This run uses the IHP SG13G2 PDK with a modified .lib file. The gates' delay, capacitance and power values were changed, so the results differ from those of the original IHP SG13G2. The other PDK files (.lef, .gds, wire RC) are unchanged.

## config.mk

```make
export PLATFORM = ihp-sg13g2
export DESIGN_NAME = dr_alm_pipe
export DESIGN_NICKNAME = d
export VERILOG_FILES = /design/src/rtl/dr_alm_pipe.sv
export SDC_FILE = /design/constraint.sdc
export NUM_CORES = 1
export LEC_CHECK = 0
export BUFFER_PORTS_ARGS = -buffer_cell sg13g2_buf_2
export CAP_MARGIN = 40
export CORE_ASPECT_RATIO = 0.75
export CORE_MARGIN = 17
export CORE_UTILIZATION = 60
export DETAILED_ROUTE_END_ITERATION = 7
export HOLD_SLACK_MARGIN = 0.03
export LIB_FILES = /design/modified/sg13g2_stdcell_typ_1p20V_25C.lib
export PLACE_DENSITY_LB_ADDON = 0.15
export SYNTH_ARGS = -nofsm -noshare
export SYNTH_HDL_FRONTEND = slang
export SYNTH_SLANG_ARGS = --single-unit
```

## constraint.sdc

```tcl
create_clock -name i_clk -period 11.3 [get_ports i_clk]
set_clock_uncertainty 0.1 [all_clocks]
set_input_delay 2.26 -clock i_clk [delete_from_list [all_inputs] [get_ports i_clk]]
set_output_delay 2.26 -clock i_clk [all_outputs]
set_load 0.02 [all_outputs]
```

## src/rtl/dr_alm_pipe.sv

```systemverilog
// dr_alm_pipe: 3-stage signed multiplier, DR-ALM approximate or exact per op,
// with a full-stall valid/ready stream interface and a delivered-result counter.
module dr_alm_pipe #(
  parameter int DWIDTH      = 16,
  parameter int TRUNC_WIDTH = 7
) (
  input  logic                  i_clk,
  input  logic                  i_rst,
  input  logic                  i_valid,
  output logic                  o_ready,
  input  logic [DWIDTH-1:0]     i_a,
  input  logic [DWIDTH-1:0]     i_b,
  input  logic                  i_mode,
  output logic                  o_valid,
  input  logic                  i_ready,
  output logic [2*DWIDTH-1:0]   o_z,
  output logic [15:0]           o_count
);

  localparam int N  = DWIDTH;
  localparam int KW = $clog2(DWIDTH);

  localparam logic [N-2:0] LSB  = (N-1)'(1 << (N-1-TRUNC_WIDTH));
  localparam logic [N-2:0] KEEP = ~((N-1)'((1 << (N-1-TRUNC_WIDTH)) - 1));

  if (DWIDTH < 4 || DWIDTH > 32) begin : g_bad_dwidth
    $error("dr_alm_pipe: DWIDTH out of range 4..32");
  end
  if (TRUNC_WIDTH < 1 || TRUNC_WIDTH > DWIDTH-2) begin : g_bad_trunc
    $error("dr_alm_pipe: TRUNC_WIDTH out of range 1..DWIDTH-2");
  end

  typedef struct packed {
    logic          v;
    logic          sign;
    logic          zero;
    logic          mode;
    logic [KW-1:0] ka;
    logic [KW-1:0] kb;
    logic [N-2:0]  fa;
    logic [N-2:0]  fb;
    logic [N-1:0]  ma;
    logic [N-1:0]  mb;
  } s1_t;

  typedef struct packed {
    logic         v;
    logic         sign;
    logic         zero;
    logic         mode;
    logic [KW:0]  k;
    logic [N-1:0] f;
    logic [N-1:0] ma;
    logic [N-1:0] mb;
  } s2_t;

  function automatic logic [N-1:0] mag_of(input logic [N-1:0] x);
    return x[N-1] ? -x : x;
  endfunction

  function automatic logic [KW-1:0] lead_one(input logic [N-1:0] m);
    logic [KW-1:0] k;
    k = '0;
    for (int i = 0; i < N; i++) begin
      if (m[i]) k = KW'(i);
    end
    return k;
  endfunction

  // Fraction aligned to N-1 fractional bits; long fractions are
  // truncated with the lowest kept bit forced to 1 to centre the error.
  function automatic logic [N-2:0] frac_of(
    input logic [N-1:0]  m,
    input logic [KW-1:0] k
  );
    logic [N-2:0] f;
    f = (N-1)'(m << (KW'(N-1) - k));
    if (int'(k) > TRUNC_WIDTH) f = (f & KEEP) | LSB;
    return f;
  endfunction

  s1_t s1_q, s1_d;
  s2_t s2_q, s2_d;

  logic           v3_q, v3_d;
  logic [2*N-1:0] z_q, z_d;
  logic [15:0]    cnt_q, cnt_d;
  logic           en;

  logic [N-1:0]   ma_in, mb_in;
  logic [N-1:0]   mant;
  logic [KW+1:0]  e;
  logic [2*N-1:0] p_apx, p_ex, mag, z_nxt;

  assign en      = !v3_q || i_ready;
  assign o_ready = en;
  assign o_valid = v3_q;
  assign o_z     = z_q;
  assign o_count = cnt_q;

  assign ma_in = mag_of(i_a);
  assign mb_in = mag_of(i_b);

  // Antilog: F >= 1 doubles the scale and uses F itself as mantissa.
  always_comb begin
    mant  = s2_q.f[N-1] ? s2_q.f : {1'b1, s2_q.f[N-2:0]};
    e     = (KW+2)'(s2_q.k) + (KW+2)'(s2_q.f[N-1]);
    p_apx = (2*N)'(((3*N)'(mant) << e) >> (N-1));
    p_ex  = (2*N)'(s2_q.ma) * (2*N)'(s2_q.mb);
    mag   = s2_q.zero ? '0 : (s2_q.mode ? p_ex : p_apx);
    z_nxt = s2_q.sign ? -mag : mag;
  end

  always_comb begin
    s1_d  = s1_q;
    s2_d  = s2_q;
    v3_d  = v3_q;
    z_d   = z_q;
    cnt_d = cnt_q + 16'(v3_q && i_ready);
    if (en) begin
      s1_d.v    = i_valid;
      s1_d.sign = i_a[N-1] ^ i_b[N-1];
      s1_d.zero = (i_a == '0) || (i_b == '0);
      s1_d.mode = i_mode;
      s1_d.ka   = lead_one(ma_in);
      s1_d.kb   = lead_one(mb_in);
      s1_d.fa   = frac_of(ma_in, lead_one(ma_in));
      s1_d.fb   = frac_of(mb_in, lead_one(mb_in));
      s1_d.ma   = ma_in;
      s1_d.mb   = mb_in;

      s2_d.v    = s1_q.v;
      s2_d.sign = s1_q.sign;
      s2_d.zero = s1_q.zero;
      s2_d.mode = s1_q.mode;
      s2_d.k    = (KW+1)'(s1_q.ka) + (KW+1)'(s1_q.kb);
      s2_d.f    = N'(s1_q.fa) + N'(s1_q.fb);
      s2_d.ma   = s1_q.ma;
      s2_d.mb   = s1_q.mb;

      v3_d = s2_q.v;
      z_d  = z_nxt;
    end
  end

  always_ff @(posedge i_clk or posedge i_rst) begin
    if (i_rst) begin
      s1_q  <= '0;
      s2_q  <= '0;
      v3_q  <= 1'b0;
      z_q   <= '0;
      cnt_q <= '0;
    end else begin
      s1_q  <= s1_d;
      s2_q  <= s2_d;
      v3_q  <= v3_d;
      z_q   <= z_d;
      cnt_q <= cnt_d;
    end
  end

endmodule

```

## ihp-sg13g2_excerpts/config.mk

```make
# Some lines of ihp-sg13g2/config.mk
# A value set with ?= is a default, which the design's own settings replace.
export DONT_USE_CELLS += \
sg13g2_lgcp_1 \
sg13g2_sighold \
sg13g2_slgcp_1 \
sg13g2_dfrbp_2
export IO_PLACER_V ?= Metal2
export IO_PLACER_H ?= Metal3
export CORE_MARGIN ?= 17.5
export PLACE_DENSITY ?= 0.65
export MIN_ROUTING_LAYER    ?= Metal2
export MAX_ROUTING_LAYER    ?= Metal5
```

## ihp-sg13g2_excerpts/tech.lef

```lef
# Some lines of ihp-sg13g2/lef/sg13g2_tech.lef
LAYER Metal1
  TYPE ROUTING ;
  DIRECTION HORIZONTAL ;
  PITCH 0.42 ;
  WIDTH 0.16 ;
END Metal1
LAYER Metal2
  TYPE ROUTING ;
  DIRECTION VERTICAL ;
  PITCH 0.48 ;
  WIDTH 0.20 ;
END Metal2
LAYER Metal3
  TYPE ROUTING ;
  DIRECTION HORIZONTAL ;
  PITCH 0.42 ;
  WIDTH 0.20 ;
END Metal3
LAYER Metal4
  TYPE ROUTING ;
  DIRECTION VERTICAL ;
  PITCH 0.48 ;
  WIDTH 0.20 ;
END Metal4
LAYER Metal5
  TYPE ROUTING ;
  DIRECTION HORIZONTAL ;
  PITCH 0.42 ;
  WIDTH 0.20 ;
END Metal5
# Some lines of ihp-sg13g2/lef/sg13g2_stdcell.lef
SITE CoreSite
  CLASS CORE ;
  SIZE 0.48 BY 3.78 ;
END CoreSite
```

## ihp-sg13g2_excerpts/setRC.tcl

```tcl
# Some lines of ihp-sg13g2/setRC.tcl
# kohm/um and pF/um, for estimates until the routed wires are extracted.
set_layer_rc -layer Metal2 -resistance 2.53519E-03 -capacitance 1.69121E-04
set_layer_rc -layer Metal3 -resistance 1.54329E-03 -capacitance 1.82832E-04
set_layer_rc -layer Metal4 -resistance 6.31424E-04 -capacitance 1.66454E-04
set_layer_rc -layer Metal5 -resistance 6.84051E-04 -capacitance 8.57431E-05
set_wire_rc -signal -resistance 2.07259E-03 -capacitance 1.73072E-04
set_wire_rc -clock -resistance 2.48603E-03 -capacitance 1.44812E-04
```

## ihp-sg13g2_excerpts/modified/cells.lib

```liberty
/* Modified .lib (not the original IHP SG13G2 values) */
/* Excerpt of the modified library that the flow read. Cells: for some kinds of gate, the type with
   the most total area after synthesis (run 1). It also covers part of the worst setup path after
   layout (run 1). Some of that path's arcs have their delay table, with only the index points near
   the path's slews and loads. Where several tables fit an arc's edges, the slowest sets its delay;
   tables that set no delay on this path are left out. Further tables are examples, with their first
   few index points only. Other cells, attributes and tables are omitted. */
/* /design/modified/sg13g2_stdcell_typ_1p20V_25C.lib (modified) */
library (sg13g2_stdcell_typ_1p20V_25C) {
  delay_model : table_lookup;
  capacitive_load_unit (1,pf);
  leakage_power_unit : "1pW";
  time_unit : "1ns";
  voltage_unit : "1V";
  nom_voltage : 1.2;
  power_lut_template (POWER_7x7ds1) {
    variable_1 : input_transition_time;
    variable_2 : total_output_net_capacitance;
  }
  lu_table_template (TIMING_DELAY_7x7ds1) {
    variable_1 : input_net_transition;
    variable_2 : total_output_net_capacitance;
  }
  power_lut_template (passive_POWER_7x1ds1) {
    variable_1 : input_transition_time;
  }
  cell (sg13g2_a21oi_1) {
    area : 9.072;
    cell_leakage_power : 97.3055;
    pin (Y) {
      direction : "output";
      function : "!((A1*A2)+B1)";
      max_capacitance : 0.3;
    }
    pin (A1) {
      direction : "input";
      capacitance : 0.00259197;
    }
    pin (A2) {
      direction : "input";
      capacitance : 0.00262256;
    }
    pin (B1) {
      direction : "input";
      capacitance : 0.00247533;
    }
  }
  cell (sg13g2_a221oi_1) {
    area : 14.5152;
    pin (Y) {
      direction : "output";
      function : "!((A1*A2)+(B1*B2)+C1)";
      max_capacitance : 0.3;
      timing () {
        related_pin : "C1";
        timing_sense : negative_unate;
        timing_type : combinational;
        when : "(!A1 * !A2 * B1 * !B2)";
        cell_rise (TIMING_DELAY_7x7ds1) {
          index_1 ("0.0186, 0.0966");
          index_2 ("0.001, 0.0234, 0.039");
          values ( \
            "0.0675273, 0.252952, 0.379284", \
            "0.0990491, 0.2888, 0.415684" \
          );
        }
      }
    }
    pin (A1) {
      direction : "input";
      capacitance : 0.00255123;
    }
    pin (A2) {
      direction : "input";
      capacitance : 0.00258212;
    }
    pin (B1) {
      direction : "input";
      capacitance : 0.0025151;
    }
    pin (B2) {
      direction : "input";
      capacitance : 0.00259771;
    }
    pin (C1) {
      direction : "input";
      capacitance : 0.00245607;
    }
  }
  cell (sg13g2_and2_1) {
    area : 9.072;
    cell_leakage_power : 125.225;
    pin (X) {
      direction : "output";
      function : "(A*B)";
      max_capacitance : 0.3;
      timing () {
        related_pin : "A";
        timing_sense : positive_unate;
        timing_type : combinational;
        cell_rise (TIMING_DELAY_7x7ds1) {
          index_1 ("0.0186, 0.0966, 0.174");
          index_2 ("0.001, 0.0234");
          values ( \
            "0.0682864, 0.139134", \
            "0.101442, 0.173292", \
            "0.123199, 0.195901" \
          );
        }
      }
    }
    pin (A) {
      direction : "input";
      capacitance : 0.00325448;
    }
    pin (B) {
      direction : "input";
      capacitance : 0.00324623;
    }
  }
  cell (sg13g2_buf_1) {
    area : 7.2576;
    cell_leakage_power : 119.142;
    pin (X) {
      direction : "output";
      function : "A";
      max_capacitance : 0.3;
      timing () {
        related_pin : "A";
        timing_sense : positive_unate;
        timing_type : combinational;
        cell_rise (TIMING_DELAY_7x7ds1) {
          index_1 ("0.0186, 0.0966, 0.174, 0.3294");
          index_2 ("0.0234, 0.039, 0.0648");
          values ( \
            "0.122234, 0.168424, 0.244668", \
            "0.158182, 0.204448, 0.280571", \
            "0.181026, 0.227204, 0.303456", \
            "0.214866, 0.260957, 0.336865" \
          );
        }
      }
    }
    pin (A) {
      direction : "input";
      capacitance : 0.00287451;
    }
  }
  cell (sg13g2_dfrbpq_1) {
    area : 48.9888;
    cell_leakage_power : 576.883;
    pin (Q) {
      direction : "output";
      function : "IQ";
      max_capacitance : 0.3;
      timing () {
        related_pin : "CLK";
        timing_sense : non_unate;
        timing_type : rising_edge;
        cell_rise (TIMING_DELAY_7x7ds1) {
          index_1 ("0.0186, 0.0966");
          index_2 ("0.001, 0.0234");
          values ( \
            "0.29074, 0.412094", \
            "0.360622, 0.483046" \
          );
        }
      }
    }
    pin (CLK) {
      direction : "input";
      capacitance : 0.00354519;
      internal_power () {
        rise_power (passive_POWER_7x1ds1) {
          index_1 ("0.0186, 0.0966, 0.174");
          values ( \
            "0.00806416, 0.00778216, 0.00780144" \
          );
        }
      }
    }
    pin (D) {
      direction : "input";
      capacitance : 0.00181711;
    }
    pin (RESET_B) {
      direction : "input";
      capacitance : 0.00651092;
    }
    ff (IQ,IQN) {
      clear : "RESET_B'";
      clocked_on : "CLK";
      next_state : "D";
    }
  }
  cell (sg13g2_inv_1) {
    area : 5.4432;
    cell_leakage_power : 64.8933;
    pin (Y) {
      direction : "output";
      function : "!(A)";
      max_capacitance : 0.3;
      timing () {
        related_pin : "A";
        timing_sense : negative_unate;
        timing_type : combinational;
        cell_rise (TIMING_DELAY_7x7ds1) {
          index_1 ("0.0186, 0.0966");
          index_2 ("0.001, 0.0234, 0.039");
          values ( \
            "0.0213873, 0.0882928, 0.133262", \
            "0.0414267, 0.132474, 0.179236" \
          );
        }
      }
    }
    pin (A) {
      direction : "input";
      capacitance : 0.00309685;
    }
  }
  cell (sg13g2_mux2_1) {
    area : 18.144;
    cell_leakage_power : 214.315;
    pin (X) {
      direction : "output";
      function : "(!S*A0)+(S*A1)";
      max_capacitance : 0.3;
      timing () {
        related_pin : "S";
        timing_sense : negative_unate;
        timing_type : combinational;
        when : "(A0 * !A1)";
        cell_fall (TIMING_DELAY_7x7ds1) {
          index_1 ("0.174, 0.3294, 0.6408, 1.263");
          index_2 ("0.001, 0.0234");
          values ( \
            "0.204862, 0.274702", \
            "0.237209, 0.307149", \
            "0.284522, 0.354487", \
            "0.350052, 0.420779" \
          );
        }
      }
    }
    pin (A0) {
      direction : "input";
      capacitance : 0.00236347;
    }
    pin (A1) {
      direction : "input";
      capacitance : 0.00245192;
    }
    pin (S) {
      direction : "input";
      capacitance : 0.00429276;
    }
  }
  cell (sg13g2_nand2_1) {
    area : 7.2576;
    cell_leakage_power : 66.6214;
    pin (Y) {
      direction : "output";
      function : "!(A*B)";
      max_capacitance : 0.3;
      internal_power () {
        related_pin : "B";
        rise_power (POWER_7x7ds1) {
          index_1 ("0.0186, 0.0966");
          index_2 ("0.001, 0.0234, 0.039");
          values ( \
            "0.00111253, 0.00119667, 0.0011826", \
            "0.00102552, 0.00111903, 0.001122" \
          );
        }
      }
    }
    pin (A) {
      direction : "input";
      capacitance : 0.00245304;
    }
    pin (B) {
      direction : "input";
      capacitance : 0.0025314;
    }
  }
  cell (sg13g2_nand4_1) {
    area : 10.8864;
    pin (Y) {
      direction : "output";
      function : "!(A*B*C*D)";
      max_capacitance : 0.3;
      timing () {
        related_pin : "A";
        timing_sense : negative_unate;
        timing_type : combinational;
        cell_fall (TIMING_DELAY_7x7ds1) {
          index_1 ("0.174, 0.3294, 0.6408");
          index_2 ("0.001, 0.0234, 0.039");
          values ( \
            "0.176963, 0.526776, 0.74208", \
            "0.222833, 0.631314, 0.857329", \
            "0.290037, 0.797557, 1.05751" \
          );
        }
      }
    }
    pin (A) {
      direction : "input";
      capacitance : 0.00244038;
    }
    pin (B) {
      direction : "input";
      capacitance : 0.00255879;
    }
    pin (C) {
      direction : "input";
      capacitance : 0.00257471;
    }
    pin (D) {
      direction : "input";
      capacitance : 0.00254944;
    }
  }
  cell (sg13g2_nor2_1) {
    area : 7.2576;
    cell_leakage_power : 99.5082;
    pin (Y) {
      direction : "output";
      function : "!(A+B)";
      max_capacitance : 0.3;
    }
    pin (A) {
      direction : "input";
      capacitance : 0.00364882;
    }
    pin (B) {
      direction : "input";
      capacitance : 0.00350287;
    }
  }
  cell (sg13g2_nor2_2) {
    area : 10.8864;
    pin (Y) {
      direction : "output";
      function : "!(A+B)";
      max_capacitance : 0.3;
      timing () {
        related_pin : "B";
        timing_sense : negative_unate;
        timing_type : combinational;
        cell_rise (TIMING_DELAY_7x7ds1) {
          index_1 ("0.174, 0.3294, 0.6408, 1.263");
          index_2 ("0.001, 0.0234");
          values ( \
            "0.109998, 0.286055", \
            "0.135923, 0.362845", \
            "0.169959, 0.47174", \
            "0.214774, 0.613252" \
          );
        }
      }
    }
    pin (A) {
      direction : "input";
      capacitance : 0.00696398;
    }
    pin (B) {
      direction : "input";
      capacitance : 0.00672518;
    }
  }
  cell (sg13g2_o21ai_1) {
    area : 9.072;
    cell_leakage_power : 154.501;
    pin (Y) {
      direction : "output";
      function : "!((A1+A2)*B1)";
      max_capacitance : 0.3;
      timing () {
        related_pin : "A2";
        timing_sense : negative_unate;
        timing_type : combinational;
        cell_rise (TIMING_DELAY_7x7ds1) {
          index_1 ("0.0966, 0.174");
          index_2 ("0.001, 0.0234");
          values ( \
            "0.116904, 0.335149", \
            "0.144361, 0.381437" \
          );
        }
      }
    }
    pin (A1) {
      direction : "input";
      capacitance : 0.003911;
    }
    pin (A2) {
      direction : "input";
      capacitance : 0.0038751;
    }
    pin (B1) {
      direction : "input";
      capacitance : 0.00372317;
    }
  }
  cell (sg13g2_or2_1) {
    area : 9.072;
    cell_leakage_power : 74.6817;
    pin (X) {
      direction : "output";
      function : "(A+B)";
      max_capacitance : 0.3;
    }
    pin (A) {
      direction : "input";
      capacitance : 0.00249344;
    }
    pin (B) {
      direction : "input";
      capacitance : 0.00232009;
    }
  }
  cell (sg13g2_or3_1) {
    area : 12.7008;
    pin (X) {
      direction : "output";
      function : "(A+B+C)";
      max_capacitance : 0.3;
      timing () {
        related_pin : "C";
        timing_sense : positive_unate;
        timing_type : combinational;
        cell_fall (TIMING_DELAY_7x7ds1) {
          index_1 ("0.3294, 0.6408");
          index_2 ("0.001, 0.0234");
          values ( \
            "0.319018, 0.445214", \
            "0.396557, 0.532966" \
          );
        }
      }
    }
    pin (A) {
      direction : "input";
      capacitance : 0.00262017;
    }
    pin (B) {
      direction : "input";
      capacitance : 0.00255291;
    }
    pin (C) {
      direction : "input";
      capacitance : 0.00242711;
    }
  }
  cell (sg13g2_xnor2_1) {
    area : 14.5152;
    cell_leakage_power : 177.238;
    pin (Y) {
      direction : "output";
      function : "!(A^B)";
      max_capacitance : 0.3;
      timing () {
        related_pin : "B";
        timing_sense : positive_unate;
        timing_type : combinational;
        when : "A";
        cell_rise (TIMING_DELAY_7x7ds1) {
          index_1 ("0.174, 0.3294, 0.6408, 1.263");
          index_2 ("0.001, 0.0234, 0.039");
          values ( \
            "0.211721, 0.332173, 0.407712", \
            "0.264189, 0.388986, 0.464161", \
            "0.337259, 0.473713, 0.549208", \
            "0.432909, 0.59088, 0.66831" \
          );
        }
      }
      timing () {
        related_pin : "B";
        timing_sense : non_unate;
        timing_type : combinational;
        cell_rise (TIMING_DELAY_7x7ds1) {
          index_1 ("0.174, 0.3294, 0.6408");
          index_2 ("0.001, 0.0234, 0.039");
          values ( \
            "0.162146, 0.435865, 0.594695", \
            "0.203942, 0.540267, 0.713758", \
            "0.260709, 0.700293, 0.912287" \
          );
        }
      }
      internal_power () {
        related_pin : "B";
        rise_power (POWER_7x7ds1) {
          index_1 ("0.0186, 0.0966, 0.174");
          index_2 ("0.001, 0.0234");
          values ( \
            "0.00532962, 0.00530747", \
            "0.0051037, 0.00520933", \
            "0.00510744, 0.00521867" \
          );
        }
      }
    }
    pin (A) {
      direction : "input";
      capacitance : 0.00635262;
    }
    pin (B) {
      direction : "input";
      capacitance : 0.00574979;
    }
  }
}
```

The following results are with the modified .lib, not the original.
Cells and area after synthesis (run 1), for the excerpt's cell types:

Instances and area
* dfrbpq_1: count 162, total area 7936.2 sq um
* xnor2_1: count 368, total area 5341.6 sq um
* nand2_1: count 495, total area 3592.5 sq um
* o21ai_1: count 371, total area 3365.7 sq um
* buf_1: count 341, total area 2474.8 sq um
* a21oi_1: count 265, total area 2404.1 sq um
* mux2_1: count 122, total area 2213.6 sq um
* nor2_1: count 286, total area 2075.7 sq um
* and2_1: count 94, total area 852.8 sq um
* nand4_1: count 74, total area 805.6 sq um
* a221oi_1: count 50, total area 725.8 sq um
* or2_1: count 71, total area 644.1 sq um
* inv_1: count 101, total area 549.8 sq um
* or3_1: count 27, total area 342.9 sq um
* nor2_2: count 3, total area 32.7 sq um
* types not in the excerpt (19): count 759, total area 8890.7 sq um
* all cells: count 3589, total area 42248.5 sq um

Slew, load and delay along the final worst setup path (run 1):

Extracted parasitics: loads include the wires, and delays are computed at the effective capacitance, not at the whole load.

* kind: flip-flop to flip-flop
* launch clock arrival: 0.3495 ns

Arcs
* dfrbpq_1: pins CLK -> Q, edges rise -> rise, wire delay to the input 0.0000 ns, slew at the input 0.0233 ns, fanout 2, load 0.0084 pF, arc delay 0.3353 ns, arrival at the output 0.6848 ns
* buf_1: pins A -> X, edges rise -> rise, wire delay to the input 0.0001 ns, slew at the input 0.0821 ns, fanout 8, load 0.0394 pF, arc delay 0.1984 ns, arrival at the output 0.8833 ns
* buf_1: pins A -> X, edges rise -> rise, wire delay to the input 0.0006 ns, slew at the input 0.1758 ns, fanout 5, load 0.0333 pF, arc delay 0.2102 ns, arrival at the output 1.0941 ns
* buf_1: pins A -> X, edges rise -> rise, wire delay to the input 0.0010 ns, slew at the input 0.1506 ns, fanout 8, load 0.0428 pF, arc delay 0.2310 ns, arrival at the output 1.3261 ns
* nand2_1: pins B -> Y, edges rise -> fall, wire delay to the input 0.0002 ns, slew at the input 0.1903 ns, fanout 1, load 0.0078 pF, arc delay 0.1980 ns, arrival at the output 1.5242 ns
* xnor2_1: pins A -> Y, edges fall -> rise, wire delay to the input 0.0001 ns, slew at the input 0.1793 ns, fanout 1, load 0.0088 pF, arc delay 0.2634 ns, arrival at the output 1.7877 ns
* xnor2_1: pins B -> Y, edges rise -> rise, wire delay to the input 0.0001 ns, slew at the input 0.1958 ns, fanout 5, load 0.0306 pF, arc delay 0.5246 ns, arrival at the output 2.3124 ns
* xnor2_1: pins B -> Y, edges rise -> rise, wire delay to the input 0.0009 ns, slew at the input 0.4946 ns, fanout 1, load 0.0063 pF, arc delay 0.3337 ns, arrival at the output 2.6470 ns
* xnor2_1: pins B -> Y, edges rise -> rise, wire delay to the input 0.0000 ns, slew at the input 0.2675 ns, fanout 6, load 0.0323 pF, arc delay 0.5937 ns, arrival at the output 3.2406 ns
* mux2_1: pins S -> X, edges rise -> fall, wire delay to the input 0.0009 ns, slew at the input 0.5955 ns, fanout 4, load 0.0175 pF, arc delay 0.3291 ns, arrival at the output 3.5706 ns
* nor2_1: pins A -> Y, edges fall -> rise, wire delay to the input 0.0002 ns, slew at the input 0.0865 ns, fanout 3, load 0.0129 pF, arc delay 0.2403 ns, arrival at the output 3.8111 ns
* nand3_1: pins A -> Y, edges rise -> fall, wire delay to the input 0.0001 ns, slew at the input 0.2312 ns, fanout 6, load 0.0213 pF, arc delay 0.4468 ns, arrival at the output 4.2580 ns
* [4 not listed]
* or3_1: pins C -> X, edges fall -> fall, wire delay to the input 0.0001 ns, slew at the input 0.4157 ns, fanout 3, load 0.0134 pF, arc delay 0.4121 ns, arrival at the output 6.6356 ns
* nor3_1: pins C -> Y, edges fall -> rise, wire delay to the input 0.0001 ns, slew at the input 0.1166 ns, fanout 1, load 0.0057 pF, arc delay 0.2270 ns, arrival at the output 6.8627 ns
* mux2_1: pins S -> X, edges rise -> fall, wire delay to the input 0.0001 ns, slew at the input 0.2332 ns, fanout 1, load 0.0046 pF, arc delay 0.2285 ns, arrival at the output 7.0912 ns
* a221oi_1: pins C1 -> Y, edges fall -> rise, wire delay to the input 0.0000 ns, slew at the input 0.0460 ns, fanout 3, load 0.0198 pF, arc delay 0.2356 ns, arrival at the output 7.3269 ns
* nand4_1: pins B -> Y, edges rise -> fall, wire delay to the input 0.0003 ns, slew at the input 0.3360 ns, fanout 3, load 0.0177 pF, arc delay 0.5409 ns, arrival at the output 7.8680 ns
* nor4_2: pins C -> Y, edges fall -> rise, wire delay to the input 0.0002 ns, slew at the input 0.4446 ns, fanout 4, load 0.0167 pF, arc delay 0.4949 ns, arrival at the output 8.3631 ns
* nand4_1: pins A -> Y, edges rise -> fall, wire delay to the input 0.0002 ns, slew at the input 0.4166 ns, fanout 3, load 0.0205 pF, arc delay 0.6220 ns, arrival at the output 8.9853 ns
* nor2_2: pins B -> Y, edges fall -> rise, wire delay to the input 0.0001 ns, slew at the input 0.5383 ns, fanout 3, load 0.0142 pF, arc delay 0.3224 ns, arrival at the output 9.3078 ns
* nand3_1: pins B -> Y, edges rise -> fall, wire delay to the input 0.0002 ns, slew at the input 0.2774 ns, fanout 1, load 0.0089 pF, arc delay 0.3036 ns, arrival at the output 9.6116 ns
* nand2_2: pins B -> Y, edges fall -> rise, wire delay to the input 0.0002 ns, slew at the input 0.2141 ns, fanout 1, load 0.0128 pF, arc delay 0.1661 ns, arrival at the output 9.7779 ns
* xnor2_1: pins B -> Y, edges rise -> fall, wire delay to the input 0.0002 ns, slew at the input 0.1225 ns, fanout 1, load 0.0101 pF, arc delay 0.2055 ns, arrival at the output 9.9836 ns
* o21ai_1: pins A2 -> Y, edges fall -> rise, wire delay to the input 0.0002 ns, slew at the input 0.1526 ns, fanout 1, load 0.0030 pF, arc delay 0.1572 ns, arrival at the output 10.1410 ns

* arrival time: 10.1410 ns
* data required time: 11.2848 ns
* slack: 1.1437 ns

The following results are with the modified .lib, not the original.
==> results.toml, run 1 <==
[cts]
ctsLongestPathBuffers = 3
path_clk_slew_ps = 20
hold_buffers = 0
clk_latency_ps = 340
tritoncts = "built"
cts_resized = 0
cts_setup_buffers = 0
cts-root-buf = "buf_16"
cts_made_buffers = 49
h-tree-depth = 5
cts.sinks = 162

[timing]
relSlewSlack_pct = 61.1
tightest_slew_ps = 975
fmax_mhz = 98.5
final_max_slew_viol_count = 0
final-setup-viol-count = 0
hold_viol = 0
period_share_pct = 89.9
rsz0062_at_grt = "no"
tns_ps = 0
fin_crit_ps = 10160
drv_fanout = 1

[worst_setup_path]
rr_startpoint = "s2_q[22]"
cp.required_ps = 11280
crit_family = "simple AND/OR/NAND/NOR gates"
critPathArrivalTime_ps = 10140
r2r_slack_ps = 1140
crit_fanout = 8
cpMaxStageDelayCell = "xor2_1"
path_buf_inv = 3
crit_path_frequent_cell = "xnor2_1"
startpoint_type = "flip-flop"
reg2regPathDepth = 27
cpPeakStageDelay_ps = 700
end_kind = "flip-flop"
crit_type = "flip-flop to flip-flop"
rr_endpoint = "o_z[30]"

[floorplan]
core_mm2 = 0.0693
die_x_um = 340
dieArea_mm2 = 0.0898
io_pins = 87
rows = 60
taps = 0
chipHeight_um = 264
initial_core_util_pct = 60.9

[yosys]
ys_top_cells_by_count = "495 x nand2_1, 371 x o21ai_1, 368 x xnor2_1, 341 x buf_1, 286 x nor2_1"
synth_top_area_share_pct = 18.8
synth_area_mm2 = 0.0423
yosysMostFrequentCell = "nand2_1"
ys_seq_area_share_pct = 18.8
synth_area_leaders = "dfrbpq_1 19%, xnor2_1 13%, nand2_1 8.5%"
synth.distinct_cells = 34
ys_warn_count = 1
syn-num-nets = 3626
yosysTopAreaCell = "dfrbpq_1"
synth_ff_type = "dfrbpq_1"
syn_avg_cell_area_um2 = 11.8
ys_ff_latch = 162
syn_inst = 3589

[cells_and_area]
syn2layout_area_growth_pct = 4.90
fin_cells = 3608
diodes = 0
drive_gt1_share_pct = 4.16
fillers = 3727
fin_nets = 3645

[min_path]
hold_class = "flip-flop to flip-flop"
hp-start = "s2_q[38]"
holdPathEnd = "s2_q[38]"
hold_path_depth = 1

[detailed_routing]
drcViolationCount = 0
route.metal4.wl_um = 4990
routed_wirelength_um = 99300
via_count = 24847
dr.pass1.iters = 6
wl_per_cell_um = 27.5
viasPerCell = 6.89
metal2_length_um = 44500
antenna_left = 0
wl_metal3_um = 49100
dr.first_iter.drc_count = 1685

[place]
gp_congestion = 0.535
io_buffer_count = 86
dp_cells = 3557
place_hpwl_um = 81400

[global_routing]
track_usage_pct = 14.0
grt_pass1_wl_um = 153000
grt_overflow = 0
grt_max_degree = 17
antenna_found_initial = 0
grt_pass1_vias = 23696

[run]
max-cap-violations = 0

[outcome]
status = "finished, violations left"
violations = "fanout limit"
==> metrics by stage <==
step	cell area, um2	hold WS, ps	setup WS (ps)	utilization, %
finish	44300	401	1140	63.9
global route	44300	423	533	63.9
CTS	44300	398	1550	63.9
detailed placement	42100	386	1590	60.7
global placement	42100	382	1910	60.7
floorplan	42300	354	4020	-
==> per-layer routing <==
| layer | share of wire [%] | vias to the layer above | global-route usage (%) |
|---|---|---|---|
| Metal5 | 0.70 | - | 0.0983 |
| Metal4 | 5.0 | 54 | 0.358 |
| Metal3 | 49 | 978 | 25.3 |
| Metal2 | 45 | 11560 | 30.8 |
| Metal1 | - | 12255 | - |
==> registers in the layout, summed over array words and instances (netlist names) <==
name	cells
o_count	16
s1_q	58
s2_q	55
o_valid	1
o_z	32
==> cell type report <==
cell class | instances | area, um2 | area share, %
multi-input cells | 2957 | 31000 | 69.9
flip-flops and latches | 162 | 7940 | 17.9
repair buffers | 337 | 2600 | 5.87
clock buffers | 51 | 2240 | 5.06
inverters | 101 | 550 | 1.24
==> cells in the final DEF, fill, tap and decap left out, types with 54 or more instances in the layout <==
cell      Yosys  layout
inv_1       101     101
buf_1       341     250
nand2b_1     82      82
o21ai_1     371     371
xor2_1      156     156
nand3_1      80      80
a21o_1       81      81
mux2_1      122     122
nor3_1       64      64
xnor2_1     368     368
nand4_1      74      74
a21oi_1     265     265
nor2b_1      54      54
buf_2        21      89
and2_1       94      94
nor2_1      286     286
dfrbpq_1    162     162
or2_1        71      71
nand2_1     495     495
a22oi_1      92      92
==> cell families after synthesis <==
group | synth area share [%]
and+or+nand+nor | 29.2
AOI/OAI and AO/OA | 20.2
xor gates and xnor gates | 18.0
buffers and inverters | 7.87
DFF | 18.8
muxes | 5.96
==> worst max-delay path by stage <==
stage / slack, ps / endpoint / depth (start not counted) / start
2_1_floorplan: 4020 / o_z[31] / 27 / s2_q[7]
3_3_place_gp: 1910 / o_z[30] / 27 / s2_q[22]
3_5_place_dp: 1590 / o_z[30] / 27 / s2_q[22]
4_1_cts: 1550 / o_z[30] / 27 / s2_q[22]
5_1_grt: 530 / o_z[30] / 27 / s2_q[22]
6_report: 1140 / o_z[30] / 27 / s2_q[22]
Power of run 1 is not shown: default switching activity piles up to over one toggle a cycle in this logic, so the estimate is an artifact.
==> run 2: changes to the inputs <==
--- a/config.mk
+++ b/config.mk
@@ -5,14 +5,15 @@
 export SDC_FILE = /design/constraint.sdc
 export NUM_CORES = 1
 export LEC_CHECK = 0
-export BUFFER_PORTS_ARGS = -buffer_cell sg13g2_buf_2
 export CAP_MARGIN = 40
 export CORE_ASPECT_RATIO = 0.75
 export CORE_MARGIN = 17
 export CORE_UTILIZATION = 60
 export DETAILED_ROUTE_END_ITERATION = 7
+export DONT_BUFFER_PORTS = 1
 export HOLD_SLACK_MARGIN = 0.03
 export LIB_FILES = /design/modified/sg13g2_stdcell_typ_1p20V_25C.lib
+export MAX_ROUTING_LAYER = Metal4
 export PLACE_DENSITY_LB_ADDON = 0.15
 export SYNTH_ARGS = -nofsm -noshare
 export SYNTH_HDL_FRONTEND = slang
The following results are with the modified .lib, not the original.
==> run 2 against run 1 <==
Against the previous run:
- the run still ends with fanout limit unresolved
- worst setup slack better by 79 ps
- core utilization down 1.2 points
- first-iteration DRC count up 5.6%
- wire length down 0.76%
- critical endpoint unchanged
- largest cell class unchanged
- highest routed layer is now Metal4
==> results.toml, run 2 (synthesized netlist as in run 1, its figures left out) <==
[cells_and_area]
fin_cells = 3516
fillers = 3797
regMostFlops = "s1_q"
drive_gt1_share_pct = 1.82
mostFrequentLayoutCells = "495 x nand2_1, 371 x o21ai_1, 368 x xnor2_1"
largest_reg_flops = 58
layout_commonest_cell = "nand2_1"
final_util_pct = 62.7
fin_nets = 3552
syn2layout_area_growth_pct = 2.94

[global_routing]
grt_pass1_vias = 23494
grt_pass1_wl_um = 152000
antenna_found_initial = 0
grt_overflow = 0
grt_max_degree = 20
track_usage_pct = 19.2

[outcome]
status = "finished, violations left"
violations = "fanout limit"

[worst_setup_path]
critPathArrivalTime_ps = 10080
crit_fanout = 8
end_kind = "flip-flop"
crit_type = "flip-flop to flip-flop"
cpPeakStageDelay_ps = 810
cp.required_ps = 11300
crit_path_frequent_cell = "xnor2_1"
reg2regPathDepth = 25
startpoint_type = "flip-flop"
cpMaxStageDelayCell = "nor3_1"

[cts]
h-tree-depth = 5
cts_made_buffers = 49
hold_buffers = 0
path_clk_slew_ps = 20
clk_latency_ps = 360
cts-root-buf = "buf_16"
cts.sinks = 162
cts_resized = 0
cts_setup_buffers = 0
ctsLongestPathBuffers = 3
tritoncts = "built"

[detailed_routing]
routed_wirelength_um = 98500
viasPerCell = 6.95
antenna_left = 0
dr.first_iter.drc_count = 1779
drcViolationCount = 0
dr.pass1.iters = 5
via_count = 24453
wl_per_cell_um = 28.0

[timing]
fmax_mhz = 99.2
fin_crit_ps = 10080
relSlewSlack_pct = 59.4
hold_viol = 0
rsz0062_at_grt = "no"
final-setup-viol-count = 0
period_share_pct = 89.2
final_max_slew_viol_count = 0
tns_ps = 0
tightest_slew_ps = 1020
drv_fanout = 1

[floorplan]
initial_core_util_pct = 60.9
chipHeight_um = 264
io_pins = 87
die_x_um = 340
dieArea_mm2 = 0.0898
rows = 60
core_mm2 = 0.0693
taps = 0

[place]
gp_congestion = 0.692
place_hpwl_um = 81100
io_buffer_count = 0
dp_cells = 3464

[run]
max-cap-violations = 0

[min_path]
hold_path_depth = 1
hold_class = "flip-flop to flip-flop"
run 2: cell types whose count changed in the layout (fill, tap and decap cells not counted), sizes merged:
cell       previous run  this run
antennanp             0         1
buf                 388       295
run 2: layout make-up:
| type | instances | area, um2 | share of cell area, % |
|---|---|---|---|
| Timing Repair Buffer | 244 | 1770 | 4.08 |
| Inverter | 101 | 550 | 1.26 |
| Clock buffer | 51 | 2240 | 5.15 |
| Sequential cell | 162 | 7940 | 18.2 |
| Antenna cell | 1 | 5.44 | 0.0125 |
| Multi-Input combinational cell | 2957 | 31000 | 71.2 |
run 2: path summary, 6_finish.rpt:
| check | start | to | slack, ps |
|---|---|---|---|
| worst max-delay path | s2_q[23] | o_z[30] | 1220 |
| worst min-delay path | s2_q[37] | s2_q[37] | 390 |
| worst max register to register | s2_q[23] | o_z[30] | 1220 |
| worst min register to register | s2_q[37] | s2_q[37] | 390 |
| max in group asynchronous | i_rst | o_z[31] | 7240 |
| min in group asynchronous | i_rst | s1_q[44] | 2280 |
run 2: through the flow:
| stage | hold slack [ps] | area (um2) | worst slack [ps] |
|---|---|---|---|
| finish | 395 | 43500 | 1220 |
| global route | 422 | 43500 | 427 |
| CTS | 396 | 43500 | 1540 |
| detailed placement | 389 | 41200 | 1560 |
| global placement | 381 | 41200 | 1820 |
| floorplan | 354 | 42300 | 4020 |
run 2: layer usage:
layer   track usage [%]  up-vias  part of all wire [%]  wire [um]
Metal1                -    12078                     -          -
Metal2             30.6    11462                    45      44100
Metal3             25.3      913                    51      49800
Metal4            0.167        0                   4.6       4570
Metal5                -        -                     0          0
run 2: worst max-delay path, delay by kind of cell (launching register included):
kind | cells | cell delay, ps
AOI/OAI and AO/OA | 4 | 710
and+or+nand+nor | 11 | 4290
DFF | 1 | 360
xor gates and xnor gates | 9 | 4060
buffers and inverters | 1 | 290
Power of run 2 is left out for the same reason.
